==> src/rtl/ohs_boost_pwm_l1.sv <==
// ohs_boost_pwm_l1
// Edge-aligned PWM generator that drives the level-1 boost model. A sawtooth
// carrier counter is compared against a duty-derived threshold to produce the
// switch gate. A programmable prescaler produces the model's integration strobe.
// Period and compare value are double-buffered: they only take effect at a
// period boundary, or at any time while the modulator is idle.
//
// Ports
//   aclk     in   clock
//   resetn   in   synchronous active-low reset
//   enable   in   1 = modulator running, 0 = outputs idle
//   period   in   carrier period in aclk cycles
//   duty     in   signed duty command, fixed point with data_decimal fraction bits
//   ce_div   in   ce strobe divider (0 behaves as 1), sampled live
//   S1_pwm   out  switch gate (1 = switch closed)
//   ce       out  one-cycle integration strobe
//   sync     out  one-cycle pulse on the first cycle of each period
//   cmp_cnt  out  compare value currently in use
module ohs_boost_pwm_l1 #(
   parameter int data_width   = 32,
   parameter int data_decimal = 22,
   parameter int cnt_width    = 16
) (
   input  logic                         aclk,
   input  logic                         resetn,
   input  logic                         enable,
   input  logic [cnt_width-1:0]         period,
   input  logic signed [data_width-1:0] duty,
   input  logic [cnt_width-1:0]         ce_div,
   output logic                         S1_pwm,
   output logic                         ce,
   output logic                         sync,
   output logic [cnt_width-1:0]         cmp_cnt
);

   localparam longint unsigned         one_ll   = 64'd1 << data_decimal;
   localparam logic [data_width-1:0]   duty_one = data_width'(one_ll);
   localparam logic [cnt_width-1:0]    cnt_one  = cnt_width'(1);

   logic [cnt_width-1:0]    cnt;
   logic [cnt_width-1:0]    psc;
   logic [cnt_width-1:0]    period_sh;
   logic [cnt_width-1:0]    cmp_sh;
   logic [data_width-1:0]   duty_clamped;
   logic [2*data_width-1:0] prod;
   logic [cnt_width-1:0]    cmp_next;
   logic [cnt_width-1:0]    div;
   logic                    run;
   logic                    wrap;
   logic                    shadow_load;
   logic                    psc_last;

   // Clamp duty into [0, 1.0] so the compare value never exceeds the period.
   always_comb begin
      duty_clamped = duty;
      if (duty[data_width-1])
         duty_clamped = '0;
      else if (duty > $signed(duty_one))
         duty_clamped = duty_one;
   end

   assign prod     = {{data_width{1'b0}}, duty_clamped}
                   * {{(2*data_width-cnt_width){1'b0}}, period};
   assign cmp_next = cnt_width'(prod >> data_decimal);

   assign run         = (period_sh != '0);
   assign wrap        = run && (cnt == period_sh - cnt_one);
   // A zero shadow period keeps reloading so a fresh period is picked up at once.
   assign shadow_load = !enable || !run || wrap;

   assign div      = (ce_div == '0) ? cnt_one : ce_div;
   // Using >= lets the prescaler recover immediately when ce_div is lowered
   // below its current value.
   assign psc_last = (psc >= div - cnt_one);

   always_ff @(posedge aclk) begin
      if (!resetn) begin
         cnt       <= '0;
         psc       <= '0;
         period_sh <= '0;
         cmp_sh    <= '0;
         S1_pwm    <= 1'b0;
         sync      <= 1'b0;
         ce        <= 1'b0;
      end else begin
         if (shadow_load) begin
            period_sh <= period;
            cmp_sh    <= cmp_next;
         end

         if (!enable || !run || wrap)
            cnt <= '0;
         else
            cnt <= cnt + cnt_one;

         S1_pwm <= enable && run && (cnt < cmp_sh);
         sync   <= enable && run && (cnt == '0);

         if (!enable) begin
            psc <= '0;
            ce  <= 1'b0;
         end else begin
            psc <= psc_last ? '0 : psc + cnt_one;
            ce  <= (psc == div - cnt_one);
         end
      end
   end

   assign cmp_cnt = cmp_sh;

endmodule
==> config.mk <==
export PLATFORM = asap7
export DESIGN_NAME = ohs_boost_pwm_l1
export DESIGN_NICKNAME = d
export VERILOG_FILES = /design/src/rtl/ohs_boost_pwm_l1.sv
export SDC_FILE = /design/constraint.sdc
export NUM_CORES = 1
export LEC_CHECK = 0
export ABC_AREA = 1
export CORE_ASPECT_RATIO = 0.7
export CORE_MARGIN = 1.5
export CORE_UTILIZATION = 47
export CORNER = TC
export DETAILED_ROUTE_END_ITERATION = 16
export DONT_BUFFER_PORTS = 1
export PLACE_DENSITY = 0.72
export SLEW_MARGIN = 20
export SYNTH_ARGS = -nofsm -noshare
export SYNTH_HDL_FRONTEND = slang
export SYNTH_SLANG_ARGS = --single-unit
==> constraint.sdc <==
# times in ps, capacitances in fF
create_clock -name aclk -period 1110 [get_ports aclk]
set_clock_uncertainty 20 [all_clocks]
set_input_delay 111 -clock aclk [delete_from_list [all_inputs] [get_ports aclk]]
set_output_delay 111 -clock aclk [all_outputs]
set_load 3 [all_outputs]
==> impl_metrics.sql, run 1 <==
INSERT INTO impl_metrics (metric_group, metric, value, unit) VALUES
('sta', 'layout_min_cycle_time', '1083', 'ps'),
('yosys', 'post_synth_num_cell_types', '43', ''),
('detailed_routing', 'wl_m3', '3.00', 'mm'),
('power', 'vdd_drop_max', '0.000961', 'V'),
('worst_setup_path', 'critical_path.slowest_cell', 'FAx1_ASAP7_75t_R', ''),
('finish', 'post_route_cells_drive_above_1_share', '31.6', '%'),
('power', 'cellLeakagePower', '260', 'nW'),
('floorplanning', 'rows', '75', ''),
('finish', 'layout.cells.non_filler', '2811', ''),
('yosys', 'postSynthCellCount', '2611', ''),
('sta', 'post-route-period-util', '97.5', '%'),
('global_routing', 'first_global_vias', '19600', ''),
('sta', 'fmax', '924', 'MHz'),
('global_routing', 'grt_overflow_total', '0', ''),
('yosys', 'synthFlopType', 'DFFHQNx1_ASAP7_75t_R', ''),
('detailed_routing', 'route.detailed.wl_per_inst', '2.48', 'um'),
('cts', 'htree_num_levels', '3', ''),
('min_path', 'min_path_type', 'register to register', ''),
('detailed_routing', 'wl_m4', '1.40', 'mm'),
('floorplanning', 'floorplan.core_area', '590', 'um^2'),
('worst_setup_path', 'critical_path_arrival', '1110', 'ps'),
('sta', 'hold_violations', '0', ''),
('power', 'power_per_standard_cell_area', '2220', 'nW/um^2'),
('global_routing', 'grt_pass1_wl', '10.7', 'mm'),
('status', 'run_status', 'completed', ''),
('sta', 'timing.slew.headroom', '29.3', '%'),
('detailed_routing', 'drc_errors', '0', ''),
('sta', 'tightestPinTransition', '226', 'ps'),
('detailed_routing', 'drt_first_iter_violations', '488', ''),
('job', 'timing.max_cap.violations', '0', ''),
('detailed_routing', 'drt_first_pass_iters', '5', ''),
('cts', 'worstSkewPairLatency', '54', 'ps'),
('yosys', 'synth-seq-area-share', '6.97', '%'),
('detailed_routing', 'drt-vias-per-instance', '7.51', ''),
('finish', 'areaGrowthSynthToFinish', '3.89', '%'),
('placed_design', 'detailed_place_hpwl', '5.90', 'mm'),
('sta', 'final_max_slew_viol_count', '0', ''),
('finish', 'nNetsFinal', '2913', ''),
('floorplanning', 'die_w', '32.2', 'um'),
('detailed_routing', 'wl', '6.97', 'mm'),
('floorplanning', 'die_h', '23.4', 'um'),
('yosys', 'synth_seq_cells', '67', ''),
('yosys', 'synth_fp_nets', '2906', ''),
('placed_design', 'dp_cells', '2775', ''),
('floorplanning', 'io_pins', '86', ''),
('finish', 'post-route-cell-area', '291', 'um^2'),
('placed_design', 'gpl.final_weighted_congestion', '0.634', ''),
('placed_design', 'placedInstanceArea', '286', 'um^2'),
('cts', 'cts_tree', 'built', ''),
('yosys', 'syn-mean-instance-area', '0.107', 'um^2'),
('worst_setup_path', 'cp_data_required_time', '1138', 'ps'),
('floorplanning', 'floorplan.die_area', '754', 'um^2'),
('cts', 'clock_tree.root_cell', 'BUFx8_ASAP7_75t_R', ''),
('yosys', 'synthesis.area', '280', 'um^2'),
('yosys', 'asyncSetResetFlopFracSynth', '0', '%'),
('detailed_routing', 'via_count', '21100', ''),
('floorplanning', 'starting_density_of_the_core', '47.5', '%'),
('cts', 'cts-buffers-inserted', '9', ''),
('sta', 'rsz0062_at_grt', 'true', ''),
('worst_setup_path', 'crit_path_max_incr_delay', '75', 'ps'),
('detailed_routing', 'routed_length_on_m2', '2.43', 'mm'),
('global_routing', 'grt_use_total', '11.0', '%'),
('worst_setup_path', 'timing.critical_path.max_delay_family', 'adder cells', ''),
('cts', 'cts.sinks', '67', ''),
('worst_setup_path', 'startpoint_type', 'input port', ''),
('yosys', 'synth_warnings', '1', ''),
('worst_setup_path', 'critPathKind', 'input port to register', ''),
('worst_setup_path', 'timing.critical_path.fanout_max', '15', ''),
('cts', 'clkSlewWorstSetupHoldPaths', '17', 'ps'),
('finish', 'n_antenna_cell', '0', ''),
('placed_design', 'port_buffer_count', '0', ''),
('cts', 'cts-root-to-sink-buffers', '2', ''),
('sta', 'setup_viol', '0', ''),
('global_routing', 'maximum_number_of_pins_on_one_net_before_global_route_repair', '31', ''),
('worst_setup_path', 'critical_path_buf_inv_count', '12', ''),
('detailed_routing', 'antenna_left', '0', ''),
('finish', 'utilization', '49.3', '%'),
('worst_setup_path', 'endpoint_kind', 'register', '');
[final cells by class]
cell class / count / area [um^2]
clock inverters: 5 / 0.977
flip-flops and latches: 67 / 19.5
fillers: 3012 / 299
multi-input cells: 1887 / 229
clock buffers: 11 / 2.45
inverters: 559 / 24.7
well taps: 188 / 5.48
repair buffers: 94 / 8.60
[registers in the layout, indices dropped and copies added (netlist names)]
| register | count |
|---|---|
| cmp_cnt | 16 |
| cnt | 16 |
| period_sh | 16 |
| psc | 16 |
| S1_pwm | 1 |
| ce | 1 |
| sync | 1 |
[kinds of logic (layout without fill, tap and decap cells)]
| kind of cell | count (synthesis) | in the layout | share of synthesized area [%] |
|---|---|---|---|
| buffers and inverters | 658 | 669 | 11.5 |
| flip-flops | 67 | 67 | 6.97 |
| AND/OR/NAND/NOR | 910 | 911 | 30.4 |
| XOR/XNOR | 273 | 273 | 15.6 |
| AO/OA/AOI/OAI | 429 | 429 | 16.7 |
| adder cells (fa/ha/maj) | 274 | 274 | 18.8 |
[per-layer routing]
layer  up-vias  share of wire [%]  global-route usage [%]
M2       11600                 35                    27.1
M6           0              0.057                       0
M7           -                  0                       0
M3        1787                 43                    19.7
M4         136                 20                    6.03
M5           8                2.0                    1.44
M1        7582                  -                       -
[final timing paths]
path | startpoint | endpoint | slack [ps] | depth (start not counted)
worst max-delay path | duty[22] | cmp_cnt[6]$_SDFFE_PN0P_ | 27 | 35
worst min-delay path | period_sh[14]$_SDFFE_PN0P_ | period_sh[14]$_SDFFE_PN0P_ | 38 | 1
worst max register to register | period_sh[1]$_SDFFE_PN0P_ | period_sh[4]$_SDFFE_PN0P_ | 426 | 19
worst min register to register | period_sh[14]$_SDFFE_PN0P_ | period_sh[14]$_SDFFE_PN0P_ | 38 | 1
[placed cells by master (no fill, tap or decap), types with 3 or more instances in the layout]
cell,instances
AND4x1_ASAP7_75t_R,20
INVx1_ASAP7_75t_R,546
OR3x1_ASAP7_75t_R,30
BUFx3_ASAP7_75t_R,87
OA21x2_ASAP7_75t_R,63
FAx1_ASAP7_75t_R,228
MAJx2_ASAP7_75t_R,46
NOR2x1_ASAP7_75t_R,217
AOI211x1_ASAP7_75t_R,6
OR4x1_ASAP7_75t_R,5
BUFx8_ASAP7_75t_R,9
BUFx6f_ASAP7_75t_R,6
NOR2x2_ASAP7_75t_R,19
AO221x1_ASAP7_75t_R,4
NOR3x1_ASAP7_75t_R,23
AND3x1_ASAP7_75t_R,98
AO22x1_ASAP7_75t_R,6
OR2x2_ASAP7_75t_R,13
OAI22x1_ASAP7_75t_R,9
XNOR2x2_ASAP7_75t_R,52
AND5x1_ASAP7_75t_R,9
INVx2_ASAP7_75t_R,11
NAND2x1_ASAP7_75t_R,174
AND2x2_ASAP7_75t_R,263
NAND2x2_ASAP7_75t_R,9
OA211x2_ASAP7_75t_R,9
DFFHQNx1_ASAP7_75t_R,67
NAND3x2_ASAP7_75t_R,3
AND3x4_ASAP7_75t_R,3
AO32x1_ASAP7_75t_R,25
AO21x1_ASAP7_75t_R,118
NAND3x1_ASAP7_75t_R,18
OAI21x1_ASAP7_75t_R,88
AOI22x1_ASAP7_75t_R,7
AOI21x1_ASAP7_75t_R,87
XOR2x2_ASAP7_75t_R,218
INVx6_ASAP7_75t_R,3
OR5x1_ASAP7_75t_R,5
[where the power goes]
| group | total [mW] | switching (mW) | internal [mW] |
|---|---|---|---|
| logic | 0.479 | 0.265 | 0.214 |
| registers | 0.0845 | 0.00454 | 0.0800 |
| clock network | 0.0815 | 0.0329 | 0.0487 |
| total | 0.645 | 0.302 | 0.342 |
[repair_timing]
item / in CTS / in global routing
setup buffers: 4 / 15
hold buffers: 0 / 0
endpoints found under the setup margin: 1 / 13
gates cloned: 0 / 1
endpoints found under the hold margin: 0 / 0
gates resized for setup: 0 / 4
pin swaps: 2 / 18
[synth_stat cells, types with 30 or more instances]
cell type             instances  area (um^2)
AO21x1_ASAP7_75t_R          118         10.3
FAx1_ASAP7_75t_R            228         46.5
AND2x2_ASAP7_75t_R          263         23.0
NOR2x1_ASAP7_75t_R          224         19.6
XNOR2x2_ASAP7_75t_R          52         8.34
AND3x1_ASAP7_75t_R          102         8.92
XOR2x2_ASAP7_75t_R          218         35.0
BUFx2_ASAP7_75t_R            90         6.56
NAND2x1_ASAP7_75t_R         174         15.2
OR3x1_ASAP7_75t_R            30         2.62
MAJx2_ASAP7_75t_R            46         6.04
DFFHQNx1_ASAP7_75t_R         67         19.5
OA21x2_ASAP7_75t_R           63         6.43
OAI21x1_ASAP7_75t_R          88         10.3
AOI21x1_ASAP7_75t_R          87         10.1
INVx1_ASAP7_75t_R           549         24.0
[through the flow]
step                hold WS (ps)  total power [mW]  setup slack [ps]  TNS, ps
CTS                         37.4             0.636              17.5        0
floorplan                   34.5             0.505             -56.3     -258
finish                      38.0             0.645              27.5        0
global placement            37.0             0.544             -48.5     -366
global route                39.4             0.669             -7.53    -7.53
detailed placement          37.3             0.550             -72.3     -662
[worst reg2reg max path: stages, from the launching register on]
cell and delay (ps):
DFFHQNx1_ASAP7_75t_R 66, NAND2x1_ASAP7_75t_R 20, NOR2x1_ASAP7_75t_R 19, NAND2x1_ASAP7_75t_R 16
NOR2x1_ASAP7_75t_R 18, NAND2x1_ASAP7_75t_R 17, NOR2x1_ASAP7_75t_R 18, NAND2x1_ASAP7_75t_R 16
NOR2x1_ASAP7_75t_R 19, AND3x1_ASAP7_75t_R 37, AND3x1_ASAP7_75t_R 41, NOR2x1_ASAP7_75t_R 19
XOR2x2_ASAP7_75t_R 29, OR5x1_ASAP7_75t_R 47, OR3x1_ASAP7_75t_R 30, NAND2x1_ASAP7_75t_R 12
BUFx3_ASAP7_75t_R 43, INVx1_ASAP7_75t_R 91, BUFx3_ASAP7_75t_R 62, OA21x2_ASAP7_75t_R 40
Note: power is estimated with default switching activity, not from simulation.
==> run 2, diff against run 1 <==
- PLACE_DENSITY: 0.72 -> 0.67
==> impl_metrics.sql, run 2 (synthesis results as in run 1) <==
INSERT INTO impl_metrics (metric_group, metric, value, unit) VALUES
('finish', 'nNetsFinal', '2903', ''),
('detailed_routing', 'drt-vias-per-instance', '7.53', ''),
('cts', 'cts_tree', 'built', ''),
('power', 'power_switching_share', '47.5', '%'),
('finish', 'sequential_cell_area', '19.5', 'um^2'),
('sta', 'final_max_slew_viol_count', '0', ''),
('sta', 'tightestPinTransition', '230', 'ps'),
('finish', 'layout.filler_cells', '3044', ''),
('job', 'timing.max_cap.violations', '0', ''),
('floorplanning', 'die_h', '23.4', 'um'),
('detailed_routing', 'drt_first_iter_violations', '536', ''),
('sta', 'hold_violations', '0', ''),
('min_path', 'min_path_type', 'register to register', ''),
('placed_design', 'gpl.final_weighted_congestion', '0.626', ''),
('cts', 'worstSkewPairLatency', '54', 'ps'),
('finish', 'n_antenna_cell', '0', ''),
('worst_setup_path', 'ff2ff_path_depth', '19', ''),
('placed_design', 'dp_cells', '2773', ''),
('floorplanning', 'die_w', '32.2', 'um'),
('sta', 'setup_ws', '34.0', 'ps'),
('worst_setup_path', 'critPathKind', 'input port to register', ''),
('detailed_routing', 'wl', '7.08', 'mm'),
('worst_setup_path', 'critical_path.slowest_cell', 'FAx1_ASAP7_75t_R', ''),
('power', 'power_per_standard_cell_area', '2180', 'nW/um^2'),
('worst_setup_path', 'timing.critical_path.depth', '30', ''),
('worst_setup_path', 'timing.reg2reg.setup_slack', '422', 'ps'),
('power', 'power.share.clock', '11.6', '%'),
('cts', 'cts-hold-fix-buffers', '0', ''),
('power', 'internal_power', '331', 'uW'),
('finish', 'multiInputGateArea', '229', 'um^2'),
('min_path', 'hold_path_depth', '1', ''),
('floorplanning', 'floorplan.core_area', '590', 'um^2'),
('cts', 'cts.sinks', '67', ''),
('detailed_routing', 'route.detailed.wl_per_inst', '2.53', 'um'),
('sta', 'fmax', '929', 'MHz'),
('finish', 'most-common-layout-cells', '546 x INVx1_ASAP7_75t_R, 263 x AND2x2_ASAP7_75t_R, 228 x FAx1_ASAP7_75t_R', ''),
('worst_setup_path', 'timing.rr.end', 'cmp_cnt[3]$_SDFFE_PN0P_', ''),
('worst_setup_path', 'timing.critical_path.fanout_max', '7', ''),
('sta', 'setup_viol', '0', ''),
('power', 'switchingPower', '300', 'uW'),
('min_path', 'worst_hold_path_ep', 'period_sh[14]$_SDFFE_PN0P_', ''),
('placed_design', 'detailed_place_hpwl', '6.00', 'mm'),
('cts', 'clock_tree.root_cell', 'BUFx8_ASAP7_75t_R', ''),
('floorplanning', 'floorplan.die_area', '754', 'um^2'),
('min_path', 'min_from', 'period_sh[14]$_SDFFE_PN0P_', ''),
('finish', 'layout.cells.non_filler', '2801', ''),
('sta', 'layout_min_cycle_time', '1076', 'ps'),
('floorplanning', 'io_pins', '86', ''),
('detailed_routing', 'drt_first_pass_iters', '4', ''),
('power', 'power.combinational.fraction', '75.1', '%'),
('global_routing', 'grt_use_total', '11.2', '%'),
('detailed_routing', 'via_count', '21100', ''),
('global_routing', 'maximum_number_of_pins_on_one_net_before_global_route_repair', '31', ''),
('floorplanning', 'rows', '75', ''),
('power', 'seq_power_share', '13.4', '%'),
('detailed_routing', 'wl_m3', '3.00', 'mm'),
('detailed_routing', 'routed_length_on_m2', '2.55', 'mm'),
('power', 'cellLeakagePower', '258', 'nW'),
('worst_setup_path', 'critical_path_arrival', '1103', 'ps'),
('cts', 'htree_num_levels', '3', ''),
('global_routing', 'grt_pass1_wl', '10.7', 'mm'),
('detailed_routing', 'drc_errors', '0', ''),
('cts', 'cts-root-to-sink-buffers', '2', ''),
('placed_design', 'dpl_ws', '-55.2', 'ps'),
('floorplanning', 'starting_density_of_the_core', '47.5', '%'),
('worst_setup_path', 'critical_path_buf_inv_count', '8', ''),
('finish', 'post_route_cells_drive_above_1_share', '31.2', '%'),
('worst_setup_path', 'crit_path_max_incr_delay', '95', 'ps'),
('cts', 'clkSlewWorstSetupHoldPaths', '18', 'ps'),
('worst_setup_path', 'startpoint_type', 'input port', ''),
('status', 'run_status', 'completed', ''),
('worst_setup_path', 'endpoint_kind', 'register', ''),
('cts', 'cts-buffers-inserted', '9', ''),
('placed_design', 'port_buffer_count', '0', ''),
('global_routing', 'first_global_vias', '19400', ''),
('detailed_routing', 'antenna_left', '0', ''),
('worst_setup_path', 'regToRegStartpoint', 'period_sh[1]$_SDFFE_PN0P_', ''),
('worst_setup_path', 'cp_data_required_time', '1137', 'ps'),
('sta', 'post-route-period-util', '96.9', '%'),
('sta', 'timing.slew.headroom', '28.1', '%'),
('global_routing', 'grt_overflow_total', '0', ''),
('finish', 'areaGrowthSynthToFinish', '3.36', '%'),
('finish', 'final_common_cell', 'INVx1_ASAP7_75t_R', ''),
('power', 'vdd_drop_max', '0.00117', 'V'),
('worst_setup_path', 'timing.critical_path.max_delay_family', 'adder cells', ''),
('detailed_routing', 'wl_m4', '1.36', 'mm');
run 2: metrics by stage:
step	hold slack, ps	setup TNS, ps	power, mW	cell area [um^2]	utilization, %
6_report	37.0	0	0.631	290	49.1
5_1_grt	39.5	-0.0993	0.656	290	49.1
4_1_cts	37.7	0	0.623	289	48.9
3_5_place_dp	37.7	-528	0.551	286	48.4
3_3_place_gp	37.1	-341	0.545	286	48.4
2_1_floorplan	34.5	-258	0.505	282	-
run 2: area by class of cell:
| cell class | count | share of cell area, % |
|---|---|---|
| timing repair buffer | 85 | 2.66 |
| tap | 188 | 1.89 |
| multi-input combinational | 1886 | 79.1 |
| inverter | 559 | 8.53 |
| clock inverter | 6 | 0.362 |
| clock buffer | 10 | 0.695 |
| sequential | 67 | 6.74 |
run 2: what timing repair did:
| item | in CTS | in global routing |
|---|---|---|
| resized for setup | 0 | 1 |
| setup endpoints to repair | 0 | 14 |
| setup buffers | 0 | 12 |
run 2: worst max path at each step:
stage | from | to | slack (ps)
finish | duty[22] | cmp_cnt[6]$_SDFFE_PN0P_ | 34
global placement | duty[22] | cmp_cnt[5]$_SDFFE_PN0P_ | -35
detailed placement | duty[22] | cmp_cnt[6]$_SDFFE_PN0P_ | -55
CTS | duty[22] | cmp_cnt[6]$_SDFFE_PN0P_ | 2
global route | duty[22] | cmp_cnt[7]$_SDFFE_PN0P_ | -0.1
floorplan | duty[24] | cmp_cnt[6]$_SDFFE_PN0P_ | -56
run 2: metal layers:
layer / part of all wire [%] / vias to the layer above / global-route usage (%)
M3: 42 / 1730 / 19.5
M7: 0 / - / 0
M6: 0.13 / 0 / 0
M4: 19 / 113 / 6.15
M1: - / 7564 / -
M5: 2.3 / 4 / 1.65
M2: 36 / 11700 / 27.7
run 2: worst reg2reg max path: stages, from the launching register on:
cell and delay [ps]:
DFFHQNx1_ASAP7_75t_R 66, NAND2x1_ASAP7_75t_R 20, NOR2x1_ASAP7_75t_R 19, NAND2x1_ASAP7_75t_R 16, NOR2x1_ASAP7_75t_R 18, NAND2x1_ASAP7_75t_R 17, NOR2x1_ASAP7_75t_R 19, NAND2x1_ASAP7_75t_R 16
NOR2x1_ASAP7_75t_R 19, AND3x1_ASAP7_75t_R 37, AND3x1_ASAP7_75t_R 41, NOR2x1_ASAP7_75t_R 17, XOR2x2_ASAP7_75t_R 28, OR5x1_ASAP7_75t_R 47, OR3x1_ASAP7_75t_R 31, NAND2x1_ASAP7_75t_R 12
BUFx3_ASAP7_75t_R 44, INVx1_ASAP7_75t_R 98, BUFx3_ASAP7_75t_R 65, OA21x2_ASAP7_75t_R 34
run 2: power by group through the flow:
stage | clock, mW | sequential (mW) | combinational (mW)
after floorplan | 0 | 0.0860 | 0.419
after global placement | 0 | 0.0868 | 0.458
after CTS | 0.0736 | 0.0845 | 0.464
after detailed placement | 0 | 0.0869 | 0.464
after global routing | 0.0761 | 0.0846 | 0.496
final | 0.0729 | 0.0844 | 0.474
